===== src/rtl/fx_pkg.sv =====
// Shared constants for the smart_ram effect scheduler: FSM encoding and
// default geometry of the sample path and RAM offset.
package fx_pkg;

    localparam int DEF_N_FX    = 2;
    localparam int DEF_ADDR_W  = 13;
    localparam int DEF_DATA_W  = 16;
    localparam int DEF_TIMEOUT = 1023;

    localparam int ST_W = 3;

    localparam logic [ST_W-1:0] ST_IDLE    = 3'd0;
    localparam logic [ST_W-1:0] ST_WR_REQ  = 3'd1;
    localparam logic [ST_W-1:0] ST_WR_WAIT = 3'd2;
    localparam logic [ST_W-1:0] ST_SCAN    = 3'd3;
    localparam logic [ST_W-1:0] ST_GRANT   = 3'd4;
    localparam logic [ST_W-1:0] ST_OUTPUT  = 3'd5;

endpackage


===== src/rtl/sram_effect_scheduler_edge_detect.sv =====
// Registered rising-edge detector: a level that is already high when observation
// starts does not count until it falls and rises again.
module edge_detect (
    input  logic clk,
    input  logic rst,
    input  logic d,
    output logic rise
);

    logic d_p1;

    always_ff @(posedge clk or posedge rst) begin
        if (rst) begin
            d_p1 <= 1'b0;
        end else begin
            d_p1 <= d;
        end
    end

    assign rise = d & ~d_p1;

endmodule


===== src/rtl/sram_effect_scheduler.sv =====
// Per-sample sequencer for the shared smart_ram delay buffer: writes each sample,
// then hands the RAM to every enabled effect in index order and emits the result.
module sram_effect_scheduler
    import fx_pkg::*;
#(
    parameter int N_FX    = DEF_N_FX,
    parameter int ADDR_W  = DEF_ADDR_W,
    parameter int DATA_W  = DEF_DATA_W,
    parameter int TIMEOUT = DEF_TIMEOUT
) (
    input  logic                     clk,
    input  logic                     rst,
    input  logic                     sample_valid,
    input  logic [DATA_W-1:0]        sample_in,
    input  logic [N_FX-1:0]          fx_enable,
    output logic [N_FX-1:0]          fx_my_turn,
    input  logic [N_FX-1:0]          fx_done,
    input  logic [N_FX-1:0]          fx_sram_rd,
    input  logic [N_FX*ADDR_W-1:0]   fx_sram_offset,
    input  logic [N_FX*DATA_W-1:0]   fx_data_out,
    output logic [DATA_W-1:0]        sram_data_in,
    output logic [ADDR_W-1:0]        sram_offset,
    output logic                     sram_wr,
    output logic                     sram_rd,
    input  logic                     sram_write_finish,
    input  logic                     sram_read_finish,
    input  logic                     sram_available,
    output logic [DATA_W-1:0]        sample_out,
    output logic                     sample_out_valid,
    output logic                     busy,
    output logic                     overrun,
    output logic [N_FX-1:0]          fx_timeout
);

    localparam int IDX_W = $clog2(N_FX + 1);
    localparam int TMR_W = $clog2(TIMEOUT + 1);

    logic [ST_W-1:0]   state;
    logic [IDX_W-1:0]  idx;
    logic [TMR_W-1:0]  timer;
    logic [N_FX-1:0]   en_l;
    logic [DATA_W-1:0] acc;

    logic [N_FX-1:0]   done_rise;
    logic              wf_rise;

    logic              sel_en;
    logic              sel_rise;
    logic              sel_rd;
    logic [ADDR_W-1:0] sel_off;
    logic [DATA_W-1:0] sel_data;
    logic [N_FX-1:0]   idx_mask;
    logic              grant_active;
    logic              scan_end;
    logic              timer_exp;

    // Read completion is informational only; nothing in the sequence waits on it.
    logic unused_status;
    assign unused_status = sram_read_finish;

    for (genvar g = 0; g < N_FX; g++) begin : g_done_edge
        edge_detect u_done_edge (
            .clk  (clk),
            .rst  (rst),
            .d    (fx_done[g]),
            .rise (done_rise[g])
        );
    end

    edge_detect u_wf_edge (
        .clk  (clk),
        .rst  (rst),
        .d    (sram_write_finish),
        .rise (wf_rise)
    );

    // Select the requester addressed by idx; idx == N_FX selects nothing.
    always_comb begin
        sel_en   = 1'b0;
        sel_rise = 1'b0;
        sel_rd   = 1'b0;
        sel_off  = '0;
        sel_data = '0;
        idx_mask = '0;
        for (int i = 0; i < N_FX; i++) begin
            if (idx == IDX_W'(i)) begin
                idx_mask[i] = 1'b1;
                sel_en      = en_l[i];
                sel_rise    = done_rise[i];
                sel_rd      = fx_sram_rd[i];
                sel_off     = fx_sram_offset[i*ADDR_W +: ADDR_W];
                sel_data    = fx_data_out[i*DATA_W +: DATA_W];
            end
        end
    end

    assign grant_active = (state == ST_GRANT);
    assign scan_end     = (idx == IDX_W'(N_FX));
    assign timer_exp    = (timer == TMR_W'(TIMEOUT - 1));

    // The write cycles never overlap GRANT, so wr and rd are mutually exclusive.
    assign sram_rd     = grant_active & sel_rd;
    assign sram_offset = grant_active ? sel_off : '0;

    always_ff @(posedge clk or posedge rst) begin
        if (rst) begin
            state            <= ST_IDLE;
            idx              <= '0;
            timer            <= '0;
            en_l             <= '0;
            fx_my_turn       <= '0;
            sram_wr          <= 1'b0;
            sram_data_in     <= '0;
            sample_out       <= '0;
            sample_out_valid <= 1'b0;
            busy             <= 1'b0;
            overrun          <= 1'b0;
            fx_timeout       <= '0;
        end else begin
            sample_out_valid <= 1'b0;
            if (sample_valid && (state != ST_IDLE)) begin
                overrun <= 1'b1;
            end

            case (state)
                ST_IDLE: begin
                    if (sample_valid) begin
                        en_l  <= fx_enable;
                        busy  <= 1'b1;
                        state <= ST_WR_REQ;
                    end
                end

                ST_WR_REQ: begin
                    if (sram_available) begin
                        sram_wr      <= 1'b1;
                        sram_data_in <= acc;
                        state        <= ST_WR_WAIT;
                    end
                end

                ST_WR_WAIT: begin
                    if (wf_rise) begin
                        sram_wr <= 1'b0;
                        idx     <= '0;
                        state   <= ST_SCAN;
                    end
                end

                ST_SCAN: begin
                    if (scan_end) begin
                        state <= ST_OUTPUT;
                    end else if (!sel_en) begin
                        idx <= idx + 1'b1;
                    end else begin
                        timer      <= '0;
                        fx_my_turn <= idx_mask;
                        state      <= ST_GRANT;
                    end
                end

                ST_GRANT: begin
                    // A done edge in the expiry cycle still counts as completion.
                    if (sel_rise) begin
                        fx_my_turn <= '0;
                        idx        <= idx + 1'b1;
                        state      <= ST_SCAN;
                    end else if (timer_exp) begin
                        fx_timeout <= fx_timeout | idx_mask;
                        fx_my_turn <= '0;
                        idx        <= idx + 1'b1;
                        state      <= ST_SCAN;
                    end else begin
                        timer <= timer + 1'b1;
                    end
                end

                ST_OUTPUT: begin
                    sample_out       <= acc;
                    sample_out_valid <= 1'b1;
                    busy             <= 1'b0;
                    state            <= ST_IDLE;
                end

                default: begin
                    state <= ST_IDLE;
                end
            endcase
        end
    end

    // Sample accumulator: carries the sample through the effect chain.
    always_ff @(posedge clk) begin
        if ((state == ST_IDLE) && sample_valid) begin
            acc <= sample_in;
        end else if (grant_active && sel_rise) begin
            acc <= sel_data;
        end
    end

endmodule


===== config.mk =====
export PLATFORM = ihp-sg13g2
export DESIGN_NAME = sram_effect_scheduler
export DESIGN_NICKNAME = d
export VERILOG_FILES = /design/src/rtl/fx_pkg.sv /design/src/rtl/sram_effect_scheduler_edge_detect.sv /design/src/rtl/sram_effect_scheduler.sv
export SDC_FILE = /design/constraint.sdc
export NUM_CORES = 1
export LEC_CHECK = 0
export BUFFER_PORTS_ARGS = -buffer_cell sg13g2_buf_2
export CAP_MARGIN = 30
export CORE_MARGIN = 24
export CORE_UTILIZATION = 45
export DETAILED_ROUTE_END_ITERATION = 10
export PLACE_DENSITY_LB_ADDON = 0.25
export SYNTH_ARGS = -nofsm -noshare
export SYNTH_HDL_FRONTEND = slang
export SYNTH_SLANG_ARGS = --single-unit

===== constraint.sdc =====
create_clock -name clk -period 3.4 [get_ports clk]
set_input_delay 0.34 -clock clk [delete_from_list [all_inputs] [get_ports clk]]
set_output_delay 0.34 -clock clk [all_outputs]
set_load 0.05 [all_outputs]

==> impl_metrics.toml, run 1 <==
[outcome]
status = "finished, violations left"
failed_checks = "fanout limit"

[critical_path]
slowest_stage = "buf_1"
cp.arrival_ns = 1.70
reg2reg_to = "acc[14]"
critPathCaptureType = "output pin"
r2r_setup_slack_ns = 1.69
critPathBufInv = 6
r2r_cells = 8
crit_family = "buffers and inverters"
path_cells = "buf_1, buf_1, buf_1, buf_1, buf_1, a21oi_1, nor2_1, buf_2"
r2r-start = "idx[0]"
critPathLaunchType = "flop"
crit_top_cell = "buf_1"
path_max_fanout = 8
cpPeakStageDelay_ns = 0.21
crit_required_ns = 3.06
critPathKind = "flop to output pin"

[place]
io_buffer_count = 138
dp_hpwl_um = 13160
post-place-ws_ns = 1.652
dp_cells = 573
gp_congestion = 0.6104

[layout]
num-fill-cells = 828
drive_gt1_frac = 0.2677
layout_common_cells = "buf_2, dfrbpq_1, a21oi_1"
diodes = 0
final_common_cell = "buf_2"
stdcell_count = 594
final_core_util = 0.5860
fin_nets = 678
area_growth_pct = 25.42

[drt]
drt_first_pass_iters = 4
drtIter0Drc = 158
vias = 3309
drc = 0
ant_nets = 0
viasPerCell = 5.571
routed_wirelength_um = 16010
avgRoutedWirePerCell_um = 26.95

[die]
die_area_um2 = 30080
num_io_pins = 140
initial_utilization = 0.4672
core_um2 = 15150
rows = 32
n_tap_cell = 0
die_h_um = 173.4
die_width_um = 173.4

[synthesis]
seq_area_frac_synth = 0.5259
ys_types = 32
synth.avg_cell_area_um2 = 17.31
syn_area_um2 = 7080
yosys_warnings = 1
yosys_register_bits = 76
syn_inst = 409

[worst_hold_path]
hold-path-endpoint = "u_wf_edge.d_p1"
hold_class = "primary input to flop"
min_from = "sram_write_finish"
worstHoldPathCells = 1

[sta]
setup_ws_ns = 1.357
tightest_slew_ns = 0.3769
fin_crit_ns = 2.043
skew_ns = 0.005013
drv_fanout = 1
clock.fmax_ghz = 0.4894
rsz0062_at_grt = "no"
relSlewSlack = 0.8497
report.final.slew_viol_count = 0
finalCritPeriodShare = 0.6010
setup_violations = 0
fin_tns_setup_ns = 0
final-hold-violation-count = 0

[power_and_ir_drop]
power.leakage_nw = 443.8
ir_drop_v = 0.005299
p_per_area_nw_per_um2 = 435.6

[global_route]
track_usage = 0.07151
grt_max_degree = 17
grt_pass1_wl_um = 24180
grt_overflow = 0
antenna_found_initial = 0
grt_pass1_vias = 3563

[clocking]
cts_made_buffers = 17
ctsResizeCount = 0
hold_buffers = 0
htreeDepth = 4
clkLatencyLatePin_ns = 0.33
clkSinkCount = 76
cts_setup_buffers = 0
path_clk_slew_ns = 0.03
cts_tree = "done"
cts_buffer_depth = 2
cts_root_buf = "buf_4"

[flow_run]
maxCapViolations = 0
how the worst max path moves through the flow:
stage,from,to,slack [ns],depth (start not counted)
2_1_floorplan,rst,busy,1.80,1
3_3_place_gp,fx_done[1],acc[14],1.71,8
3_5_place_dp,fx_done[0],acc[14],1.65,8
4_1_cts,idx[0],sram_offset[11],1.33,8
5_1_grt,idx[0],sram_offset[6],1.17,9
6_report,idx[0],sram_offset[11],1.36,8
registers in the layout (all words and copies together) (netlist names), 2 cells and up:
name,flops
acc,16
sample_out,16
sram_data_in,16
timer,10
state,3
en_l,2
fx_my_turn,2
fx_timeout,2
g_done_edge.u_done_edge.d_p1,2
idx,2
area by class of cell:
cell class / instances / area, um2 / share of cell area
clock buffer: 17 / 391.9 / 0.04414
clock inverter: 4 / 21.77 / 0.002452
inverter: 7 / 38.10 / 0.004291
multi-input combinational: 294 / 3032 / 0.3414
sequential: 76 / 3723 / 0.4193
tie: 16 / 116.1 / 0.01308
timing repair buffer: 180 / 1557 / 0.1753
cell families (layout without fill, tap and decap cells):
logic type / after synthesis / after routing / synth area share
buffers and inverters: 38 / 208 / 0.04485
other: 1 / 16 / 0.001025
multiplexers: 42 / 42 / 0.1076
flip-flops: 76 / 76 / 0.5259
AO/OA/AOI/OAI: 96 / 96 / 0.1286
AND/OR/NAND/NOR: 155 / 155 / 0.1899
XOR/XNOR: 1 / 1 / 0.002050
power breakdown:
group | total, mW | switching, mW | internal, mW
clock network | 0.591 | 0.233 | 0.358
logic | 1.43 | 0.905 | 0.522
registers | 1.85 | 0.141 | 1.71
Yosys cell counts, drive strengths merged:
cell,count,area share
a21o,7,0.013
a21oi,72,0.093
a221oi,1,0.0021
a22oi,2,0.0031
and2,10,0.013
and3,1,0.0018
and4,1,0.0021
buf,31,0.039
dfrbpq,76,0.53
inv,7,0.0054
mux2,42,0.11
nand2,15,0.016
nand2b,5,0.0064
nand3,9,0.012
nand3b,1,0.0018
nand4,6,0.0092
nor2,44,0.045
nor2b,40,0.052
nor3,19,0.024
nor4,1,0.0015
o21ai,14,0.018
or2,1,0.0013
or3,1,0.0018
or4,1,0.0021
tiehi,1,0.0010
xnor2,1,0.0021
through the flow:
step / hold slack, ns / power (mW) / instance area (um2)
detailed placement: 0.2808 / 3.304 / 8466
CTS: 0.08235 / 3.901 / 8880
finish: 0.1025 / 3.868 / 8880
floorplan: 0.2894 / 2.895 / 7189
global route: 0.06676 / 4.085 / 8880
global placement: 0.2772 / 3.264 / 8466
metal layers:
metal / wire length (um) / up-vias / global-route usage
Metal5: 0 / - / 0
Metal4: 215 / 0 / 0
Metal3: 7591 / 40 / 0.1218
Metal2: 8200 / 1451 / 0.1690
Metal1: - / 1818 / -
Power figures use the tool's default switching activity.
==> run 2, diff against run 1 <==
ABC_AREA = 1   (was unset)
clock period = 1.92 ns   (was 3.4 ns; I/O delays follow)
==> impl_metrics.toml, run 2 <==
[die]
die_width_um = 172.6
n_tap_cell = 0
die_area_um2 = 29800
core_um2 = 15040
num_io_pins = 140
rows = 32
initial_utilization = 0.4648
die_h_um = 172.6

[outcome]
status = "finished, violations left"
failed_checks = "fanout limit"

[power_and_ir_drop]
p_per_area_nw_per_um2 = 705.7
power.leakage_nw = 428.7
ir_drop_v = 0.01475

[synthesis]
ys_types = 28
synth_ff_type = "dfrbpq_1"
muxShareOfSynthArea = 0.005193
synth-xor-area-share = 0.002077
synth_compound_area_frac = 0.1491
netlist.area_leader.share = 0.5328
syn_area_um2 = 6989
synth_comb_area_leader = "simple AND/OR/NAND/NOR gates"
yosys_register_bits = 76
synth.avg_cell_area_um2 = 15.10
synth_area_leaders = "dfrbpq_1, nand2_1, o21ai_1"
ys_top_cells_by_count = "nand2_1, dfrbpq_1, o21ai_1, inv_1, nor2_1"
synth_largest_area_cell = "dfrbpq_1"
yosys_warnings = 1
synth-simple-area-share = 0.2334
seq_area_frac_synth = 0.5328
syn_inst = 463
yosysMostFrequentCell = "nand2_1"

[clocking]
cts_setup_buffers = 0
cts_root_buf = "buf_4"
cts_made_buffers = 17
path_clk_slew_ns = 0.03
clkSinkCount = 76
htreeDepth = 4
clkLatencyLatePin_ns = 0.33
cts_tree = "done"
cts_buffer_depth = 2

[global_route]
grt_overflow = 0
grt_most_used_layer = "Metal2"
gr-usage-metal2 = 0.1768
grt_max_degree = 17
gr-usage-metal3 = 0.1268
grt_pass1_vias = 3784
track_usage = 0.07480
grt_pass1_wl_um = 24960
gr-usage-metal4 = 0.0009194
antenna_found_initial = 0

[layout]
num-fill-cells = 854
area_growth_pct = 27.00
diodes = 0
drive_gt1_frac = 0.2598
stdcell_count = 662
final_common_cell = "buf_2"
fin_nets = 746
reg_top3 = "acc (16), sample_out (16), sram_data_in (16)"
layout_common_cells = "buf_2, nand2_1, dfrbpq_1"

[critical_path]
r2r_setup_slack_ns = 0.54
critPathLaunchType = "flop"
crit_required_ns = 1.73
path_max_fanout = 8
critPathKind = "flop to output pin"
critPathCaptureType = "output pin"
r2r_cells = 9
cp.arrival_ns = 1.51
reg2reg_to = "acc[8]"
r2r-start = "state[1]"

[sta]
drv_fanout = 1
clock.fmax_ghz = 0.5886
relSlewSlack = 0.8929
fin_tns_setup_ns = 0
fin_crit_ns = 1.699
finalCritPeriodShare = 0.8848
rsz0062_at_grt = "no"
report.final.slew_viol_count = 0
skew_ns = 0.004108
setup_violations = 0
final-hold-violation-count = 0
tightest_slew_ns = 0.2685

[drt]
drt_first_pass_iters = 4
routed_wirelength_um = 16410
avgRoutedWirePerCell_um = 24.79
vias = 3663
drtIter0Drc = 148
drc = 0
viasPerCell = 5.533
ant_nets = 0

[worst_hold_path]
worstHoldPathCells = 2
hold-path-endpoint = "en_l[1]"
hold_class = "primary input to flop"
min_from = "fx_enable[1]"

[place]
io_buffer_count = 138
dp_cells = 638
gp_congestion = 0.6169
dp_hpwl_um = 13490

[flow_run]
maxCapViolations = 0
## run 2: how the worst max path moves through the flow
stage	startpoint	end	slack [ns]	cells after the start
finish	idx[1]	sram_offset[8]	0.22	7
global route	idx[0]	sram_offset[8]	0.06	7
CTS	idx[0]	sram_offset[8]	0.15	7
detailed placement	idx[0]	sram_offset[8]	0.51	7
global placement	idx[0]	sram_offset[9]	0.56	7
floorplan	rst	busy	0.47	1
## run 2: per-layer routing
layer	vias up	wire (um)
Metal5	-	0
Metal3	75	7914
Metal1	1961	-
Metal2	1627	8061
Metal4	0	432
## run 2: cells by family after synthesis
logic type | Yosys count
compound gates | 108
xor+xnor | 1
mux | 2
buf+inv | 70
flops | 76
simple gates | 205
other cells | 1
## run 2: layout make-up
class,count,area (um2),area share
Clock buffer,17,391.9,0.04415
Clock inverter,4,21.77,0.002453
Inverter,47,268.5,0.03025
Multi-Input combinational cell,316,2725,0.3070
Sequential cell,76,3723,0.4195
Tie cell,16,116.1,0.01308
Timing Repair Buffer,186,1629,0.1836
## run 2: stage by stage
stage                 util  worst slack [ns]  power (mW)  instance area [um2]  hold WS (ns)
finish              0.5903            0.2212       6.263                 8876       0.05566
global route        0.5903           0.06282       6.615                 8876       0.02692
CTS                 0.5901            0.1459       6.304                 8874       0.04372
detailed placement  0.5594            0.5117       5.240                 8412        0.2742
global placement    0.5594            0.5559       5.176                 8412        0.2726
floorplan                -            0.4675       4.648                 7098        0.2242
## run 2: power by group
| part | switching (mW) | total, mW | internal, mW |
|---|---|---|---|
| clock network | 0.417 | 1.05 | 0.633 |
| logic | 1.51 | 2.18 | 0.669 |
| registers | 0.164 | 3.03 | 2.87 |
## run 2: what timing repair did
item,4_1_cts,5_1_grt
hold buffers,3,0
gates resized for setup,0,1
endpoints found under the setup margin,0,1
hold endpoints to repair,3,0
## run 2: worst max-delay path, stage by stage, from the launching register on
cell and delay, ns:
dfrbpq_1 0.22, nor2_2 0.15, buf_1 0.16, buf_1 0.16, buf_2 0.15, a22oi_1 0.09
nor2_1 0.08, buf_2 0.17
==> run 3, diff against run 2 <==
BUFFER_PORTS_ARGS = unset   (was -buffer_cell sg13g2_buf_2)
DONT_BUFFER_PORTS = 1   (was unset)
==> impl_metrics.toml, run 3 (synthesized netlist as in run 2, its figures left out) <==
[outcome]
status = "finished, violations left"
failed_checks = "fanout limit"

[die]
rows = 32
die_width_um = 172.6
die_area_um2 = 29800
num_io_pins = 140
initial_utilization = 0.4648
n_tap_cell = 0
core_um2 = 15040
die_h_um = 172.6

[critical_path]
crit_cells = 7
path_cells = "inv_1, nor2_2, buf_1, buf_1, a22oi_1, nor2_1, buf_1"
r2r-start = "state[2]"
startpoint = "idx[0]"
r2r_setup_slack_ns = 0.48
cp.arrival_ns = 1.56
crit_top_cell = "buf_1"
critPathCaptureType = "output pin"
cpPeakStageDelay_ns = 0.22
crit_required_ns = 1.73
slowest_stage = "dfrbpq_1"
endpoint = "sram_offset[9]"
critPathLaunchType = "flop"
critPathKind = "flop to output pin"
reg2reg_to = "acc[11]"
path_max_fanout = 8
r2r_cells = 8
critPathBufInv = 4
crit_family = "buffers and inverters"

[place]
dp_hpwl_um = 12350
gp_congestion = 0.6285
dp_cells = 506
placed_cell_area_um2 = 7212
io_buffer_count = 0

[power_and_ir_drop]
swShare = 0.3384
power.leakage_nw = 486.6
internal-power_mw = 3.982
combPwrFrac = 0.238
seq_power_share = 0.588
netSwitchingPower_mw = 2.037
pwr-share-clk = 0.174
p_total_mw = 6.020
ir_drop_v = 0.01424
p_per_area_nw_per_um2 = 777.9

[layout]
multi_input_comb_area_um2 = 2736
final_common_cell = "nand2_1"
num-fill-cells = 891
area_growth_pct = 10.72
reg_top3 = "acc (16), sample_out (16), sram_data_in (16)"
fin_nets = 617
seq_area_um2 = 3723
final_core_util = 0.5146
drive_gt1_frac = 0.07505
stdcell_count = 533
design_area_um2 = 7738
diodes = 0
layout_common_cells = "nand2_1, dfrbpq_1, o21ai_1"

[sta]
fin_tns_setup_ns = 0
report.final.slew_viol_count = 0
rsz0062_at_grt = "no"
drv_fanout = 1
fin_crit_ns = 1.749
finalCritPeriodShare = 0.9111
final-hold-violation-count = 0
relSlewSlack = 0.8146
tightest_slew_ns = 0.4648
clock.fmax_ghz = 0.5717
skew_ns = 0.007352
setup_violations = 0

[clocking]
cts_setup_buffers = 0
cts_made_buffers = 17
clkSinkCount = 76
cts_tree = "done"
path_clk_slew_ns = 0.03
cts_buffer_depth = 2
cts_root_buf = "buf_4"
clkLatencyLatePin_ns = 0.34
htreeDepth = 4

[global_route]
grt_max_degree = 17
grt_pass1_vias = 3289
grt_overflow = 0
antenna_found_initial = 0
grt_pass1_wl_um = 22410
track_usage = 0.06861

[worst_hold_path]
hold_class = "primary input to flop"
min_from = "sample_in[9]"

[drt]
viasPerCell = 6.081
ant_nets = 0
vias = 3241
drt_first_pass_iters = 4
routed_wirelength_um = 15050
drtIter0Drc = 167
avgRoutedWirePerCell_um = 28.23
drc = 0

[flow_run]
maxCapViolations = 0
run 3: cell count changes in the layout (fill, tap and decap cells not counted), sizes merged:
cell         delta
dlygate4sd3     +3
buf           -132
run 3: how the worst min path moves through the flow:
stage	to	cells after the start
final	acc[9]	4
after global routing	acc[9]	4
after CTS	acc[10]	4
after detailed placement	g_done_edge[1].u_done_edge.d_p1	0
after global placement	g_done_edge[1].u_done_edge.d_p1	0
after floorplan	g_done_edge[0].u_done_edge.d_p1	0
run 3: tightest hold or removal path, delay by kind of cell:
family	cells	cell delay, ns
compound gates	2	0.08
simple gates	2	0.07
run 3: repair_timing:
item                                    4_1_cts  5_1_grt
gates resized for setup                       0        5
endpoints found under the hold margin         6        0
hold buffers                                  6        0
endpoints found under the setup margin        0        5
run 3: area by class of cell:
cell class / instances / share of cell area
flip-flops and latches: 76 / 0.4811
multi-input cells: 316 / 0.3536
repair buffers: 57 / 0.06213
clock buffers: 17 / 0.05064
inverters: 47 / 0.03470
tie cells: 16 / 0.01501
clock inverters: 4 / 0.002814
run 3: power by group through the flow:
stage	combinational [mW]	sequential (mW)	clock (mW)
2_1_floorplan	1.17	3.48	0
3_3_place_gp	1.37	3.57	0
3_5_place_dp	1.41	3.58	0
4_1_cts	1.43	3.56	1.06
5_1_grt	1.64	3.59	1.13
6_report	1.43	3.54	1.05
run 3: routing by layer:
layer,wire length (um),global-route usage,vias to the layer above
Metal1,-,-,1708
Metal3,7321,0.1193,51
Metal2,7517,0.1586,1480
Metal5,17,0,-
Metal4,191,0.0006129,2
run 3: metrics by stage:
step	hold slack (ns)	setup slack [ns]
3_5_place_dp	0.2247	0.4252
6_report	0.03411	0.1707
2_1_floorplan	0.2242	0.4675
4_1_cts	0.02550	0.06297
5_1_grt	0.02087	0.007466
3_3_place_gp	0.2247	0.4767
